<file path="src/rtl/sipo_pkg.sv">
// Shared types and sizing helpers for the serial-to-parallel deframer
// and the stream stages built around it.
`timescale 1ns/1ps
package sipo_pkg;

  typedef enum logic {IDLE = 1'b0, SHIFT = 1'b1} state_e;

  localparam int DEF_WIDTH = 10;

  function automatic int cnt_w(input int width);
    return $clog2(width);
  endfunction

endpackage

</file>
<file path="src/rtl/sipo_out_buf.sv">
// One-entry valid/ready holding register. A load is taken whenever the slot
// is empty or being popped in the same cycle; otherwise o_overrun pulses.
`timescale 1ns/1ps
module sipo_out_buf
  import sipo_pkg::*;
#(
  parameter int WIDTH = DEF_WIDTH
) (
  input  logic             i_clk,
  input  logic             i_rst_n,
  input  logic             i_load,
  input  logic [WIDTH-1:0] i_data,
  input  logic             i_ready,
  output logic [WIDTH-1:0] o_data,
  output logic             o_valid,
  output logic             o_overrun
);

  logic [WIDTH-1:0] r_data;
  logic             r_valid;
  logic             w_pop;
  logic             w_accept;

  assign w_pop     = r_valid & i_ready;
  assign w_accept  = i_load & (~r_valid | i_ready);
  assign o_overrun = i_load & r_valid & ~i_ready;

  always_ff @(posedge i_clk or negedge i_rst_n) begin
    if (!i_rst_n) begin
      r_data  <= '0;
      r_valid <= 1'b0;
    end else begin
      if (w_accept) r_data <= i_data;
      // load-over-pop keeps valid high with no bubble
      if (w_accept)   r_valid <= 1'b1;
      else if (w_pop) r_valid <= 1'b0;
    end
  end

  assign o_data  = r_data;
  assign o_valid = r_valid;

endmodule

</file>
<file path="src/rtl/sipo_deframer.sv">
// Reassembles START-delimited serial frames into WIDTH-bit words and hands
// them off through a one-entry buffer; overrun and mis-framing are sticky.
`timescale 1ns/1ps
module sipo_deframer
  import sipo_pkg::*;
#(
  parameter int WIDTH     = DEF_WIDTH,
  parameter bit MSB_FIRST = 1'b1
) (
  input  logic             CLK,
  input  logic             RESETN,
  input  logic             SI,
  input  logic             SI_VALID,
  input  logic             START,
  output logic [WIDTH-1:0] PO,
  output logic             PO_VALID,
  input  logic             PO_READY,
  output logic             BUSY,
  output logic             OVERRUN,
  output logic             SYNC_ERR,
  input  logic             CLR_ERR
);

  localparam int            CW   = cnt_w(WIDTH);
  localparam logic [CW-1:0] LAST = CW'(WIDTH - 1);
  localparam logic [CW-1:0] ONE  = CW'(1);

  state_e           r_state, w_state_nxt;
  logic [CW-1:0]    r_cnt, w_cnt_nxt;
  logic [WIDTH-1:0] r_sr, w_sr_shift;
  logic             w_shift_en, w_word_done, w_sync_set, w_ovr_set;
  logic             r_overrun, r_sync_err;

  generate
    if (MSB_FIRST) begin : g_msb
      assign w_sr_shift = {r_sr[WIDTH-2:0], SI};
    end else begin : g_lsb
      assign w_sr_shift = {SI, r_sr[WIDTH-1:1]};
    end
  endgenerate

  always_ff @(posedge CLK or negedge RESETN) begin
    if (!RESETN) r_state <= IDLE;
    else         r_state <= w_state_nxt;
  end

  always_comb begin
    w_state_nxt = r_state;
    case (r_state)
      IDLE:    if (SI_VALID && START) w_state_nxt = SHIFT;
      SHIFT:   if (SI_VALID && !START && r_cnt == LAST) w_state_nxt = IDLE;
      default: w_state_nxt = IDLE;
    endcase
  end

  // START always restarts the count, even on the would-be final bit
  always_comb begin
    w_shift_en  = 1'b0;
    w_word_done = 1'b0;
    w_sync_set  = 1'b0;
    w_cnt_nxt   = r_cnt;
    case (r_state)
      IDLE: if (SI_VALID && START) begin
        w_shift_en = 1'b1;
        w_cnt_nxt  = ONE;
      end
      SHIFT: if (SI_VALID) begin
        w_shift_en = 1'b1;
        if (START) begin
          w_sync_set = 1'b1;
          w_cnt_nxt  = ONE;
        end else if (r_cnt == LAST) begin
          w_word_done = 1'b1;
          w_cnt_nxt   = '0;
        end else begin
          w_cnt_nxt = r_cnt + ONE;
        end
      end
      default: w_cnt_nxt = '0;
    endcase
  end

  always_ff @(posedge CLK or negedge RESETN) begin
    if (!RESETN) begin
      r_cnt      <= '0;
      r_sr       <= '0;
      r_overrun  <= 1'b0;
      r_sync_err <= 1'b0;
    end else begin
      r_cnt <= w_cnt_nxt;
      if (w_shift_en) r_sr <= w_sr_shift;
      r_overrun  <= w_ovr_set  | (r_overrun  & ~CLR_ERR);
      r_sync_err <= w_sync_set | (r_sync_err & ~CLR_ERR);
    end
  end

  sipo_out_buf #(.WIDTH(WIDTH)) u_out_buf (
    .i_clk     (CLK),
    .i_rst_n   (RESETN),
    .i_load    (w_word_done),
    .i_data    (w_sr_shift),
    .i_ready   (PO_READY),
    .o_data    (PO),
    .o_valid   (PO_VALID),
    .o_overrun (w_ovr_set)
  );

  assign BUSY     = (r_state == SHIFT);
  assign OVERRUN  = r_overrun;
  assign SYNC_ERR = r_sync_err;

endmodule

</file>
<file path="config.mk">
export PLATFORM = ihp-sg13g2
export DESIGN_NAME = sipo_deframer
export DESIGN_NICKNAME = d
export VERILOG_FILES = /design/src/rtl/sipo_pkg.sv /design/src/rtl/sipo_out_buf.sv /design/src/rtl/sipo_deframer.sv
export SDC_FILE = /design/constraint.sdc
export NUM_CORES = 1
export LEC_CHECK = 0
export BUFFER_PORTS_ARGS = -buffer_cell sg13g2_buf_2
export CAP_MARGIN = 20
export CORE_MARGIN = 20
export CORE_UTILIZATION = 40
export CTS_CLUSTER_DIAMETER = 80
export DETAILED_ROUTE_END_ITERATION = 8
export PLACE_DENSITY = 0.68
export SYNTH_ARGS = -nofsm -noshare
export SYNTH_HDL_FRONTEND = slang
export SYNTH_SLANG_ARGS = --single-unit
</file>
<file path="constraint.sdc">
create_clock -name CLK -period 1.8 [get_ports CLK]
set_input_delay 0.09 -clock CLK [delete_from_list [all_inputs] [get_ports CLK]]
set_output_delay 0.09 -clock CLK [all_outputs]
set_load 0.005 [all_outputs]
</file>
; After elaboration in Yosys (flattened, before gate mapping)
; Cells that the tools add are included.
; Widths: inputs -> output; s select.
[classes]
n_addsub = 1
n_eq_ne = 3
mux = 19
bitwise_logic = 13
reduce_logical = 6
[op_table]
columns = operator, n
row1 = $mux 4, 4
row2 = $mux 1, 12
row3 = $pmux 4 s2, 1
row4 = $and 1x1->1, 6
row5 = $add 4x1->4 const B, 1
row6 = $eq 4x4->1 const B, 1
row7 = $ne 2x2->1 const B, 2
row8 = $not 1->1, 4
row9 = $pmux 1 s2, 2
row10 = $logic_and 1x1->1, 3
row11 = $or 1x1->1, 3
row12 = $reduce_and 2->1, 1
row13 = $reduce_bool 2->1, 1
row14 = $logic_not 1->1, 1
[word_totals]
ff_bits = 27
inputBits = 7
out_inout_bits = 14
word_cells = 49

; Longest topological paths before layout
; Gate-level depths: netlist (run 1).
[logic_depth]
ltp_word = 8
mapped_depth = 4
mapped_depth_nobuf = 3

; Hierarchy
; From an unflattened synthesis (run 1), not the netlist that was laid out.
[unflattened]
cells_unflattened = 88
hier_area_um2 = 2088.3
[modules_own_cells]
columns = module, instances, cells_each, area_per_inst_um2, seq_area_each_um2
row1 = sipo_deframer, 1, 61, 1299.0, 783.8
row2 = sipo_out_buf, 1, 27, 789.3, 538.9

; Worst setup path before layout (run 1)
; Ideal clock, no wire load.
[synth_timing]
kind = register to register
start = reg r_state, in the netlist BUSY
end = reg u_out_buf.r_data[1], in the netlist u_out_buf.o_data[1]
setup_time_ns = 0.122
arrival_ns = 0.757
t_required_ns = 1.678
setup_slack_ns = 0.921
stages_incl_launch_ff = 5
path_buffers = 1
period_less_slack_ns = 0.879
path_cell_list = dfrbpq_1 > nand3b_1 > nor4_2 > buf_8 > mux2_1
[synth_between]
elab_chain_len = 2
[synth_rtl]
columns = item, line
row1 = "start, declared", sipo_deframer.sv:28  ; state_e r_state, w_state_nxt;
row2 = "start signal, assigned", sipo_deframer.sv:44  ; else r_state <= w_state_nxt;
row3 = $mux 1, sipo_deframer.sv:62  ; case (r_state)
row4 = $and 1x1->1, sipo_out_buf.sv:25  ; assign w_accept = i_load & (~r_valid | i_ready);
row5 = "end signal, assigned", sipo_out_buf.sv:33  ; if (w_accept) r_data <= i_data;
row6 = "end, declared", sipo_out_buf.sv:19  ; logic [WIDTH-1:0] r_data;
; No other way between the ends.
; A chain may end at the register's enable or synchronous reset.

; Final worst setup path (run 1)
[layout_timing]
start = reg r_state, in the netlist BUSY
end = reg u_out_buf.r_data[2], in the netlist u_out_buf.o_data[2]
; The elaborated chain is that of the path after synthesis.

==> results of run 1 <==
[state kept, by name (all words and copies together) (netlist names)]
register,count
BUSY,1
OVERRUN,1
SYNC_ERR,1
r_cnt,4
r_sr,9
u_out_buf.o_data,10
u_out_buf.o_valid,1
[power by group]
group / switching, mW / total [mW] / internal [mW]
combinational: 0.0500 / 0.152 / 0.102
clock: 0.119 / 0.223 / 0.104
sequential: 0.0553 / 1.01 / 0.951
total: 0.224 / 1.38 / 1.16
[cells in the final DEF, fill, tap and decap left out, types with 3 or more instances in the layout]
cell type and count:
nor2_1 3, dfrbpq_1 27, mux2_1 11, nor2b_1 4, buf_1 5, mux2_2 10
inv_1 4, nand2b_1 4, buf_4 5, o21ai_1 3, buf_2 20
[path summary, 6_finish.rpt]
kind | start | endpoint | slack (ns) | cells past startpoint
max | BUSY | u_out_buf.o_data[2] | 0.60 | 4
min | START | r_cnt[0] | 0.08 | 3
max reg2reg | BUSY | u_out_buf.o_data[2] | 0.60 | 4
min reg2reg | OVERRUN | OVERRUN | 0.31 | 2
max in group asynchronous | RESETN | r_sr[7] | 1.38 | 2
min in group asynchronous | RESETN | r_cnt[3] | 0.13 | 1
[layer usage]
layer   routed length (um)  part of all wire (%)
Metal5                   0                     0
Metal4                  26                  0.83
Metal3                1394                    44
Metal2                1719                    55
[tightest hold or removal path, delay by kind of cell]
family	cells	cell delay, ns
AOI/OAI and AO/OA	1	0.04
buffers and inverters	2	0.11
[area by class of cell]
type	count	area [um2]	area share [%]
sequential	27	1323	55.35
multi-input combinational	55	747.5	31.28
timing repair buffer	25	217.7	9.112
clock buffer	5	72.58	3.037
inverter	4	23.59	0.9871
clock inverter	1	5.443	0.2278
[logic make-up (layout without fill, tap and decap cells)]
logic type / after synthesis / after routing / synth area share [%]
flip-flops: 27 / 27 / 61.78
AND/OR/NAND/NOR: 26 / 26 / 12.46
multiplexers: 21 / 21 / 18.64
AO/OA/AOI/OAI: 8 / 8 / 3.812
buffers and inverters: 6 / 35 / 3.305
[through the flow]
stage	utilization (%)	hold slack (ns)	cells
floorplan	-	0.1869	88
global placement	46.56	0.2774	111
detailed placement	46.56	0.2823	111
CTS	48.14	0.07339	117
global route	48.14	0.06618	117
finish	48.14	0.08329	117
==> impl.org, run 1 <==
** Timing
- The final-report max-slew violation count was 0.
- Unrepaired setup endpoints after global routing :: no
- Pins over their fanout limit :: 0
- The count of endpoints failing hold in the final timing report came to 0.
- Max Clk Rate :: 836.5 MHz
- Counting I/O delays and the setup requirement, the final critical path takes 1.195 ns.
- Setup violations remaining at the end of the flow were counted as 0.
- Final setup TNS :: 0 ns
- For the final database, setup skew stands at 0.002814 ns.
- Final critical-path share of the clock period :: 66.41%
- Tightest slew margin relative to the limit :: 87.47%
- Worst slew pin tran :: 0.3142 ns
- Setup WS post-layout :: approximately 0.60 ns

** Final layout
- Count of fill cells added during filler insertion :: 289
- Final Instance Area :: 2390 um2
- Number of antenna repair diodes :: 0
- Of the cells placed in the final design, the portion with a size suffix greater than 1 is about a third.
- Compared with the post-synthesis result, the final layout area differs by 11.61%.
- At the end of the flow, the number of nets in the layout was 125.

** Placement
- Before CTS, the worst setup slack after placement is 0.5812 ns.
- Final weighted congestion of routability-driven global placement :: 0.4783
- The wire-length estimate of the detail-placed layout is 2.415 mm.
- After detailed placement, the total cell area comes to 2312 um2.
- Input/output buffers :: 20

** Clock network
- TritonCTS built the clock tree.
- CTS Buf Count :: 5
- Maximum level of the CTS H-tree :: 2
- Worst-skew pair later-pin latency :: between 0.15 and 0.2 ns
- In this run the clock root is driven by a buf_4.
- After clock tree synthesis, the clock-pin slew on the worst setup and hold paths is 0.05 ns.
- After clock tree synthesis, the setup repair step added 0 buffers.
- Number of hold-repair buffers added at the cts stage :: 0
- Number of gates resized after CTS :: 0
- Sinks on the clock net :: 27
- No sink is reached through more buffers than the 2 on the longest clock path.

** Worst setup path
- Startpoint kind of the worst setup timing path :: flop
- Longest individual stage delay on the worst path :: 0.26 ns
- Arrival time at the worst endpoint :: 1.27 ns
- CP Cell Sequence :: nand3b_1 > nor4_2 > buf_1 > mux2_1
- Slowest cell on crit path :: buf_1
- Buffers and inverters on the worst path :: 1
- STA puts the critical path data required time at 1.88 ns.
- Along the worst path, the maximum fanout reaches 8.
- The setup path with the least slack is of type flop to flop.
- Sort of element at the end of the critical path :: flop
- Grouping stages by cell kind, the critical path spends the most delay in simple AND/OR/NAND/NOR gates.

** Synthesis
- Number of distinct library cells after synthesis :: 24
- Post-synth top flop :: dfrbpq_1
- After synthesis, the largest area contributor takes up 61.78% of total cell area.
- Post-synth top cells :: dfrbpq_1 (27), mux2_1 (11), mux2_2 (10), nand2b_1 (4), nor2b_1 (4)
- By instance count, the leading cell after synthesis is dfrbpq_1.
- Counting flops and latches in the post-synthesis netlist gives 27.
- A synthesized cell averages 24.33 um2.
- Fraction of the yosys area taken by sequential cells :: 61.78%
- By area the synthesized netlist is led by dfrbpq_1 (62%), mux2_2 (9.3%), mux2_1 (9.3%).
- Summed over all instances, the cell type with the most area after synthesis is dfrbpq_1.
- Summing every instance area after synthesis gives about 2100 um2.
- The number of nets handed over by synthesis was 95.
- For this run, the number of Yosys warnings is 1.
- Counting every instance in the synthesized netlist gives 88.

** Floorplanning
- For this configuration, the core starts out at a cell density of 43.13%.
- After floorplanning, the core was divided into 18 placement rows.
- Chip width :: about 110 um
- The die covers 12,810 um2.
- 21 I/O pins were placed.
- During tapcell insertion the tool placed 0 well taps.
- In this run the vertical extent of the chip is 113.2 um.
- After floorplanning, the core was sized to cover 4964 um2.

** Detailed routing
- Via-per-instance ratio :: roughly 6.2
- Dividing the detail-routed wire length by the instance count gives about 27 um.
- Via Count :: between 700 and 800
- For this run, design rule violations remaining after detail routing come to 0.
- The first detailed-routing pass ran for 4 iterations.
- Iter 0 DRT Violations :: 28
- Routed wire length :: 3.140 mm
- Once detail routing completed, the nets flagged for antenna violations numbered 0.

** Global routing
- The initial antenna violation count came to 0.
- First-pass GRT wire length :: 4.982 mm
- Global routing consumed, on the Metal3 layer, 6.153% of the routing resources.
- Most Used Layer, Global Route :: Metal2
- For this run, global-route usage on Metal4 was measured as 0%.
- In the global route stage, Metal2 resource usage came out at 9.018%.
- Remaining global-route overflow :: 0
- The via count of the first global-routing pass came to 808.
- Pin count of the biggest net entering global routing :: 9
- Global routing used approximately 3.7% of the available tracks across all layers.

** Power and ir drop
- Total leakage power :: 173.3 nW
- For this design the ratio of total power to cell area is 578.4 nW/um2.
- Across the VDD grid, the largest voltage drop is 2595 uV.
- Summing internal, switching and leakage power gives 1.382 mW.

** Run
- Number of maximum-capacitance violations :: 0

** Hold path
- Hold Crit Class :: input port to flop

** Status
- The run finished with clean final reports.
Power figures use the tool's default switching activity.
==> run 2, diff against run 1 <==
--- a/config.mk
+++ b/config.mk
@@ -5,6 +5,7 @@
 export SDC_FILE = /design/constraint.sdc
 export NUM_CORES = 1
 export LEC_CHECK = 0
+export ABC_AREA = 1
 export BUFFER_PORTS_ARGS = -buffer_cell sg13g2_buf_2
 export CAP_MARGIN = 20
 export CORE_MARGIN = 20
==> constraint.sdc (replaced) <==
create_clock -name CLK -period 1.14 [get_ports CLK]
set_input_delay 0.057 -clock CLK [delete_from_list [all_inputs] [get_ports CLK]]
set_output_delay 0.057 -clock CLK [all_outputs]
set_load 0.005 [all_outputs]
==> run 2 against run 1 <==
Fmax increased by 14%. Non-clock buffer count grew 8. Register-to-register slack got worse by 0.51 ns. Final area up 4.1%.
==> impl.org, run 2 <==
** Status
- The run finished with clean final reports.

** Hold path
- Hold Crit Class :: input port to flop
- The startpoint identified for the worst hold timing path is SI.
- Hold Path Stages :: 3 (unchanged)
- Destination of the worst hold path :: r_sr[0]

** Synthesis
- Post-synth top flop :: dfrbpq_1
- The post-synthesis cell area was 2232 um2 (+4.2%).
- Cells taking the most area after synthesis :: dfrbpq_1 (59%), nand2_2 (7.3%), nand2_1 (7.2%)
- The average footprint of a synthesized cell is 18.14 um2 (-25%).
- YS warnings :: 1 (unchanged)
- Number of distinct library cells after synthesis :: 19 (-21%)
- Post-synth top cells :: dfrbpq_1 (27), nand2_1 (22), nand2_2 (15), nand4_1 (12)
- Area share of the largest cell type after synthesis :: 59.27% (-2.5 points)
- Most used standard cell by instance count after synthesis :: dfrbpq_1
- The sequential-to-total area share from yosys stat was 59.27% (-2.5 points).
- The net count after synthesis was 130 (+37%).
- The post-synthesis register bit count is 27 (unchanged).
- The instance count of the mapped netlist was 123 (+40%).
- Dominant cell type by area after synthesis :: dfrbpq_1

** Floorplanning
- The number of top-level pins is 21 (unchanged).
- Number of standard-cell rows in the floorplan :: 19 (+1)
- The area of the die is 13,150 um2 (+2.7%).
- Initial standard-cell utilization of the core :: 41.77% (-1.4 points)
- Die Ht :: 114.7 um (+1.4%)
- The die width is 114.7 um (+1.4%).
- Placeable core region :: 5343 um2 (+7.6%)
- Tap cell count :: 0 (unchanged)

** Power and ir drop
- The power density over the cells came to 1024 nW/um2 (+77%).
- The worst-case vdd ir drop was 4240 uV (+63%).
- Total leakage power :: 188.2 nW (+8.6%)

** Worst setup path
- The worst setup path is of the flop to flop kind.
- The slowest stage of the critical path is the dfrbpq_1 cell.
- Startpoint kind of the worst setup timing path :: flop
- The worst-path maximum fanout came to 7 (-1).
- The endpoint identified for the worst register-to-register timing path is u_out_buf.o_data[3].
- Cell family with the largest share of critical-path delay :: simple AND/OR/NAND/NOR gates
- Arrival time at the worst endpoint :: 1.12 ns (-0.15 ns)
- The delay contributed by the slowest stage of the critical path came to 0.27 ns (about the same).
- Sort of element at the end of the critical path :: flop
- Register-to-register path setup slack :: 0.09 ns (-0.51 ns)
- Depth of the worst register-to-register path :: 5 (+1)
- Buffers and inverters on the worst path :: 1 (unchanged)
- Walking the worst path, the cells encountered are nand2_2 > nor3_2 > buf_1 > nand4_1 > nand2_1.
- Worst Path Required :: 1.21 ns (-0.67 ns)
- R2r startpoint :: r_cnt[0]

** Global routing
- First-pass GRT wire length :: 5.392 mm (+8.2%)
- The remaining global-route overflow is 0 (unchanged).
- Pin count of the biggest net entering global routing :: 9 (unchanged)
- Antenna violations before repair :: 0 (unchanged)
- Total global routing track utilization :: 3.789% (+0.084 points)
- Number of global-route vias before repair :: 917 (+13%)

** Timing
- Max Clk Rate :: 954.0 MHz (+14%)
- The worst-margin pin slew came to 0.2380 ns (-0.07625 ns).
- Worst hold margin :: 0.03329 ns (-0.05000 ns)
- The setup violation total in the final timing report came to 0 (unchanged).
- Pins over their fanout limit :: 0 (unchanged)
- The setup TNS is 0 ns (unchanged).
- The tightest slew margin relative to the limit came to 90.51% (+3.0 points).
- Final setup skew :: 0.004217 ns (+0.001403 ns)
- Final Slew Violations :: 0 (unchanged)
- Setup repair after global routing left no endpoint under its margin.
- The clock period minus final worst setup slack was 1.048 ns (-0.1472 ns).
- Hold Vio Cnt, Final :: 0 (unchanged)
- The fraction of the cycle the final worst path needs was 91.95% (+26 points).

** Final layout
- The number of flip-flops under the largest register name was 10 (unchanged).
- Number of standard cells in the layout, taps in and fillers out :: 156 (+33%)
- Most common cell after layout, fill and taps aside :: dfrbpq_1
- Area delta synth->final :: 11.46%
- Count of fill cells added during filler insertion :: 327 (+13%)
- Core occupancy in the finished layout :: 46.55% (-1.6 points)
- The antenna diode instance count was 0 (unchanged).
- The library cells used most frequently in the layout, excluding fill and tap cells, are dfrbpq_1 (27), nand2_1 (22), buf_2 (21).
- Net count reported at finish :: 164 (+31%)
- The fraction of final layout cells with drive strength greater than 1 was 30.77% (-2.6 points).

** Detailed routing
- Routed wire length :: 3.417 mm (+8.8%)
- Post-route DRC :: 0 (unchanged)
- The first-pass iteration count of the detailed router was 4 (unchanged).
- Via Count :: 892 (+22%)
- The initial DRC count is 22 (-21%).
- Via-per-instance ratio :: 5.718 (-8.5%)
- Remaining antenna violation count after routing :: 0 (unchanged)
- The wire length per cell after detailed routing was 21.90 um (-18%).

** Clock network
- Number of buffers on the longest clock path :: 2 (unchanged)
- TritonCTS built the clock tree.
- Number of hold-repair buffers added at the cts stage :: 0 (unchanged)
- Sinks on the clock net :: 27 (unchanged)
- The source-to-sink clock delay at the later pin of the worst-skew pair is 0.20 ns (about the same).
- Root Buffer Master :: buf_4
- The number of gates resized after cts came to 0 (unchanged).
- Setup fix buffers added after clock tree synthesis :: 0 (unchanged)
- The number of buffers created by CTS came to 5 (unchanged).
- Maximum level of the CTS H-tree :: 2 (unchanged)
- The post-CTS clock slew at the launch and capture registers of the worst setup and hold paths was 0.05 ns (about the same).

** Placement
- The estimated wirelength of the detail-placed design was 2.719 mm (+13%).
- Final weighted congestion of routability-driven global placement :: 0.4531 (-5.3%)
- The cell total after placement is 150 (+35%).
- The count of input and output buffers came to 20 (unchanged).

** Run
- The max-capacitance violation count was 0 (unchanged).
## run 2: changes by cell type in the layout (fill, tap and decap cells not counted), sizes merged, moves of 6 or more
cell | before | now
a21oi | 2 | 8
buf | 30 | 38
inv | 5 | 12
mux2 | 21 | 1
nand2 | 1 | 37
nand4 | 1 | 12
## run 2: area by class of cell
cell class,count,area (um2),share of cell area [%]
multi-input cells,79,740.3,29.76
inverters,11,68.95,2.772
repair buffers,33,277.6,11.16
clock buffers,5,72.58,2.918
flip-flops and latches,27,1323,53.17
clock inverters,1,5.443,0.2188
## run 2: worst register-to-register path, stage by stage, from the launching register on
cell and delay [ns]:
dfrbpq_1 0.27, nand2_2 0.10, nor3_2 0.17, buf_1 0.19
nand4_1 0.14, nand2_1 0.06
## run 2: through the flow
stage | power (mW) | setup WS, ns | cell area [um2]
after floorplan | 2.025 | 0.3703 | 2232
after global placement | 2.189 | 0.1904 | 2410
after detailed placement | 2.211 | 0.1304 | 2410
after CTS | 2.560 | 0.1173 | 2488
after global routing | 2.660 | 0.02315 | 2488
final | 2.548 | 0.09175 | 2488
## run 2: worst max-delay path by stage
stage,from,to,slack (ns),cells after the start
after global routing,r_cnt[0],u_out_buf.o_data[3],0.02,5
after floorplan,r_cnt[0],u_out_buf.o_data[2],0.37,5
final,r_cnt[0],u_out_buf.o_data[3],0.09,5
after CTS,r_cnt[0],u_out_buf.o_data[3],0.12,5
after global placement,r_cnt[0],u_out_buf.o_data[0],0.19,6
after detailed placement,r_cnt[0],u_out_buf.o_data[3],0.13,5
## run 2: cell families after synthesis
family          synth area share (%)
mux                           0.8130
simple gates                   25.85
buf+inv                        7.561
compound gates                 6.504
flops                          59.27
## run 2: report_power, final
part	internal, mW	total (mW)	switching (mW)
clock	0.165	0.362	0.197
sequential	1.65	1.78	0.130
combinational	0.201	0.408	0.207
## run 2: routing by layer
metal   share of wire (%)  track usage (%)  wire length (um)
Metal5                  0                0                 0
Metal2                 59            10.54              2013
Metal4               0.26                0                 9
Metal3                 41            5.291              1394
==> run 3, diff against run 2 <==
--- a/config.mk
+++ b/config.mk
@@ -8,7 +8,7 @@
 export ABC_AREA = 1
 export BUFFER_PORTS_ARGS = -buffer_cell sg13g2_buf_2
 export CAP_MARGIN = 20
-export CORE_MARGIN = 20
+export CORE_MARGIN = 25
 export CORE_UTILIZATION = 40
 export CTS_CLUSTER_DIAMETER = 80
 export DETAILED_ROUTE_END_ITERATION = 8
==> run 3 against run 2 <==
Fmax grew 5.1%. Die area grew 18%. Core utilization grew 0.13 points. Routed wire length shrank 0.67%. Register-to-register slack gained 0.05 ns. Flip-flop and latch count is the same. Critical path depth is the same. Sequential power is essentially flat. Combinational power shrank 1%. Final area shrank 0.36%. Cell count shrank 0.64%. First-iteration DRC count grew 110%. Highest routed layer unchanged.
==> impl.org, run 3 (synthesized netlist as in run 2, its figures left out) <==
** Status
- Run status :: completed

** Timing
- Unrepaired setup endpoints after global routing :: no
- The smallest setup slack after layout is 0.1425 ns (+0.05071 ns).
- The count of endpoints failing hold in the final timing report was 0 (unchanged).
- Max Clk Rate :: 1002 MHz (+5.1%)
- The setup violation total in the final timing report was 0 (unchanged).
- Tightest slew margin relative to the limit :: 91.36% (+0.86 points)
- The number of max-fanout violations in the final report came to 0 (unchanged).
- Worst slew pin tran :: 0.2165 ns (-0.02145 ns)
- Final setup skew :: 0.004484 ns (+0.0002665 ns)
- Final critical-path share of the clock period :: 87.50% (-4.4 points)
- Final Slew Violations :: 0 (unchanged)
- The clock period minus final worst setup slack came to 0.9975 ns (-0.05071 ns).
- The setup TNS is 0 ns (unchanged).

** Final layout
- The core utilization of the finished layout was 46.68% (+0.13 points).
- The net total in the final layout was 163 (-0.61%).
- Largest register FFs :: 10 (unchanged)
- Area delta synth->final :: 11.06%
- Leaving out fill and tap cells, the most frequent cell in the layout is dfrbpq_1.
- Most used cells in the layout excluding fill and tap cells :: dfrbpq_1 (27), nand2_1 (22), buf_2 (20)
- Share of layout cells above drive strength 1 :: 30.32% (-0.45 points)
- The antenna diode instance count was 0 (unchanged).

** Floorplanning
- The number of top-level pins was 21 (unchanged).
- The tap cell count came to 0 (unchanged).
- The initial cell density of the core is 42.04% (+0.27 points).
- Number of standard-cell rows in the floorplan :: 19 (unchanged)
- The area of the die was 15,550 um2 (+18%).
- Placeable core region :: 5309 um2 (-0.65%)
- The die width is 124.7 um (+8.7%).
- Die Ht :: 124.7 um (+8.7%)

** Global routing
- The largest net degree at the start of global routing is 9 (unchanged).
- The Metal2 demand-to-capacity share in global routing came to 9.134% (-1.4 points).
- Antenna violations before repair :: 0 (unchanged)
- Most Used Layer, Global Route :: Metal2
- The global-route wire length before repair is 5.716 mm (+6.0%).
- The via count of the first global-routing pass came to 958 (+4.5%).
- Metal4 track utilization from global routing :: 0% (unchanged)
- Remaining global-route overflow :: 0 (unchanged)
- The Metal3 layer usage reported by global route was 4.421% (-0.87 points).
- The aggregate global-route resource usage was 3.248% (-0.54 points).

** Clock network
- Number of gates resized after CTS :: 0 (unchanged)
- The post-CTS clock slew at the launch and capture registers of the worst setup and hold paths was 0.05 ns (about the same).
- CTS tree :: done
- Maximum level of the CTS H-tree :: 2 (unchanged)
- The number of setup buffers added after CTS is 0 (unchanged).
- Sinks on the clock net :: 27 (unchanged)
- Worst-skew pair later-pin latency :: 0.19 ns (about the same)
- The number of buffers created by CTS is 5 (unchanged).
- The hold-fix buffer count after cts is 0 (unchanged).
- Root Buffer Master :: buf_4
- Number of buffers on the longest clock path :: 2 (unchanged)

** Detailed routing
- The via count came to 875 (-1.9%).
- Final routed wire length divided by cell count :: 21.90 um (about the same)
- Remaining antenna violation count after routing :: 0 (unchanged)
- The per-cell via count in the routed design was 5.645 (-1.3%).
- Post-route DRC :: 0 (unchanged)
- The first-pass iteration count of the detailed router was 4 (unchanged).
- The wire length reported by the detailed router was 3.394 mm (-0.67%).
- The initial DRC count came to 46 (+110%).

** Worst setup path
- The buffering stage count on the worst path with inverters included came to 1 (unchanged).
- The path depth of the worst reg2reg path was 5 (unchanged).
- The worst setup path is launched from a flop.
- The required time reported for the critical path endpoint came to 1.21 ns (about the same).
- The data arrival time of the critical path is 1.07 ns (-0.05 ns).
- The worst register-to-register path begins at r_cnt[0].
- Longest individual stage delay on the worst path :: 0.26 ns (about the same)
- The worst register-to-register path ends at u_out_buf.o_data[4].
- Register-to-register path setup slack :: 0.14 ns (+0.05 ns)
- The worst-path maximum fanout came to 7 (unchanged).
- For this design, the slowest cell found on the critical path is dfrbpq_1.
- CP Launch Point :: r_cnt[0]
- Cell family with the largest share of critical-path delay :: simple AND/OR/NAND/NOR gates
- The worst setup path is of the flop to flop kind.
- CP Cell Sequence :: nand2_2 > nor3_2 > buf_1 > nand4_1 > nand2_1
- STA classifies the critical path endpoint as a flop.

** Placement
- The final weighted congestion in routability-driven placement is 0.4873 (+7.5%).
- The count of input and output buffers was 20 (unchanged).
- The worst-case setup slack after placement is 0.1616 ns (+0.03116 ns).
- The estimated wirelength of the detail-placed design was 2.791 mm (+2.6%).

** Run
- Number of maximum-capacitance violations :: 0 (unchanged)

** Hold path
- The worst hold path cell count is 3 (unchanged).
- The path class of the tightest hold or removal check is input port to flop.
- Worst hold start :: SI
- Destination of the worst hold path :: r_sr[0]

** Power and ir drop
- The worst-case vdd ir drop is 5009 uV (+18%).
- Cell Pwr Density :: 1019 nW/um2 (-0.50%)
- The static leakage was 187.6 nW (-0.30%).
[run 3: cell count changes in the layout (fill, tap and decap cells not counted)]
cell   change
buf_2      -1
[run 3: worst max-delay path by stage]
| stage | cells past startpoint | slack (ns) | endpoint |
|---|---|---|---|
| 2_1_floorplan | 5 | 0.37 | u_out_buf.o_data[2] |
| 3_3_place_gp | 6 | 0.20 | u_out_buf.o_data[3] |
| 3_5_place_dp | 5 | 0.16 | u_out_buf.o_data[4] |
| 4_1_cts | 5 | 0.15 | u_out_buf.o_data[4] |
| 5_1_grt | 5 | 0.04 | u_out_buf.o_data[0] |
| 6_report | 5 | 0.14 | u_out_buf.o_data[4] |
[run 3: final cells by class]
| class | count | area [um2] |
|---|---|---|
| Sequential cell | 27 | 1323 |
| Clock buffer | 5 | 72.58 |
| Clock inverter | 1 | 5.443 |
| Fill cell | 318 | 2830 |
| Multi-Input combinational cell | 79 | 740.3 |
| Timing Repair Buffer | 32 | 268.5 |
| Inverter | 11 | 68.95 |
[run 3: where the power goes]
part | switching [mW] | total [mW] | internal (mW)
clock network | 0.183 | 0.348 | 0.165
logic | 0.202 | 0.402 | 0.200
registers | 0.128 | 1.78 | 1.65
total | 0.513 | 2.53 | 2.01
[run 3: layer usage]
| layer | wire length, um | vias to the layer above | part of all wire [%] |
|---|---|---|---|
| Metal5 | 0 | - | 0 |
| Metal4 | 31 | 0 | 0.91 |
| Metal3 | 1309 | 4 | 39 |
| Metal2 | 2053 | 380 | 60 |
| Metal1 | - | 491 | - |
[run 3: through the flow]
stage	power [mW]	cell area [um2]	instances	hold WS (ns)
3_5_place_dp	2.212	2400	149	0.2372
4_1_cts	2.560	2478	155	0.03079
6_report	2.526	2478	155	0.03853
2_1_floorplan	2.025	2232	123	0.1540
5_1_grt	2.664	2478	155	0.02306
3_3_place_gp	2.190	2400	149	0.2359
[run 3: worst min-delay path: stages]
cell and delay [ns]:
buf_2 0.06, nand2_1 0.04, o21ai_1 0.04
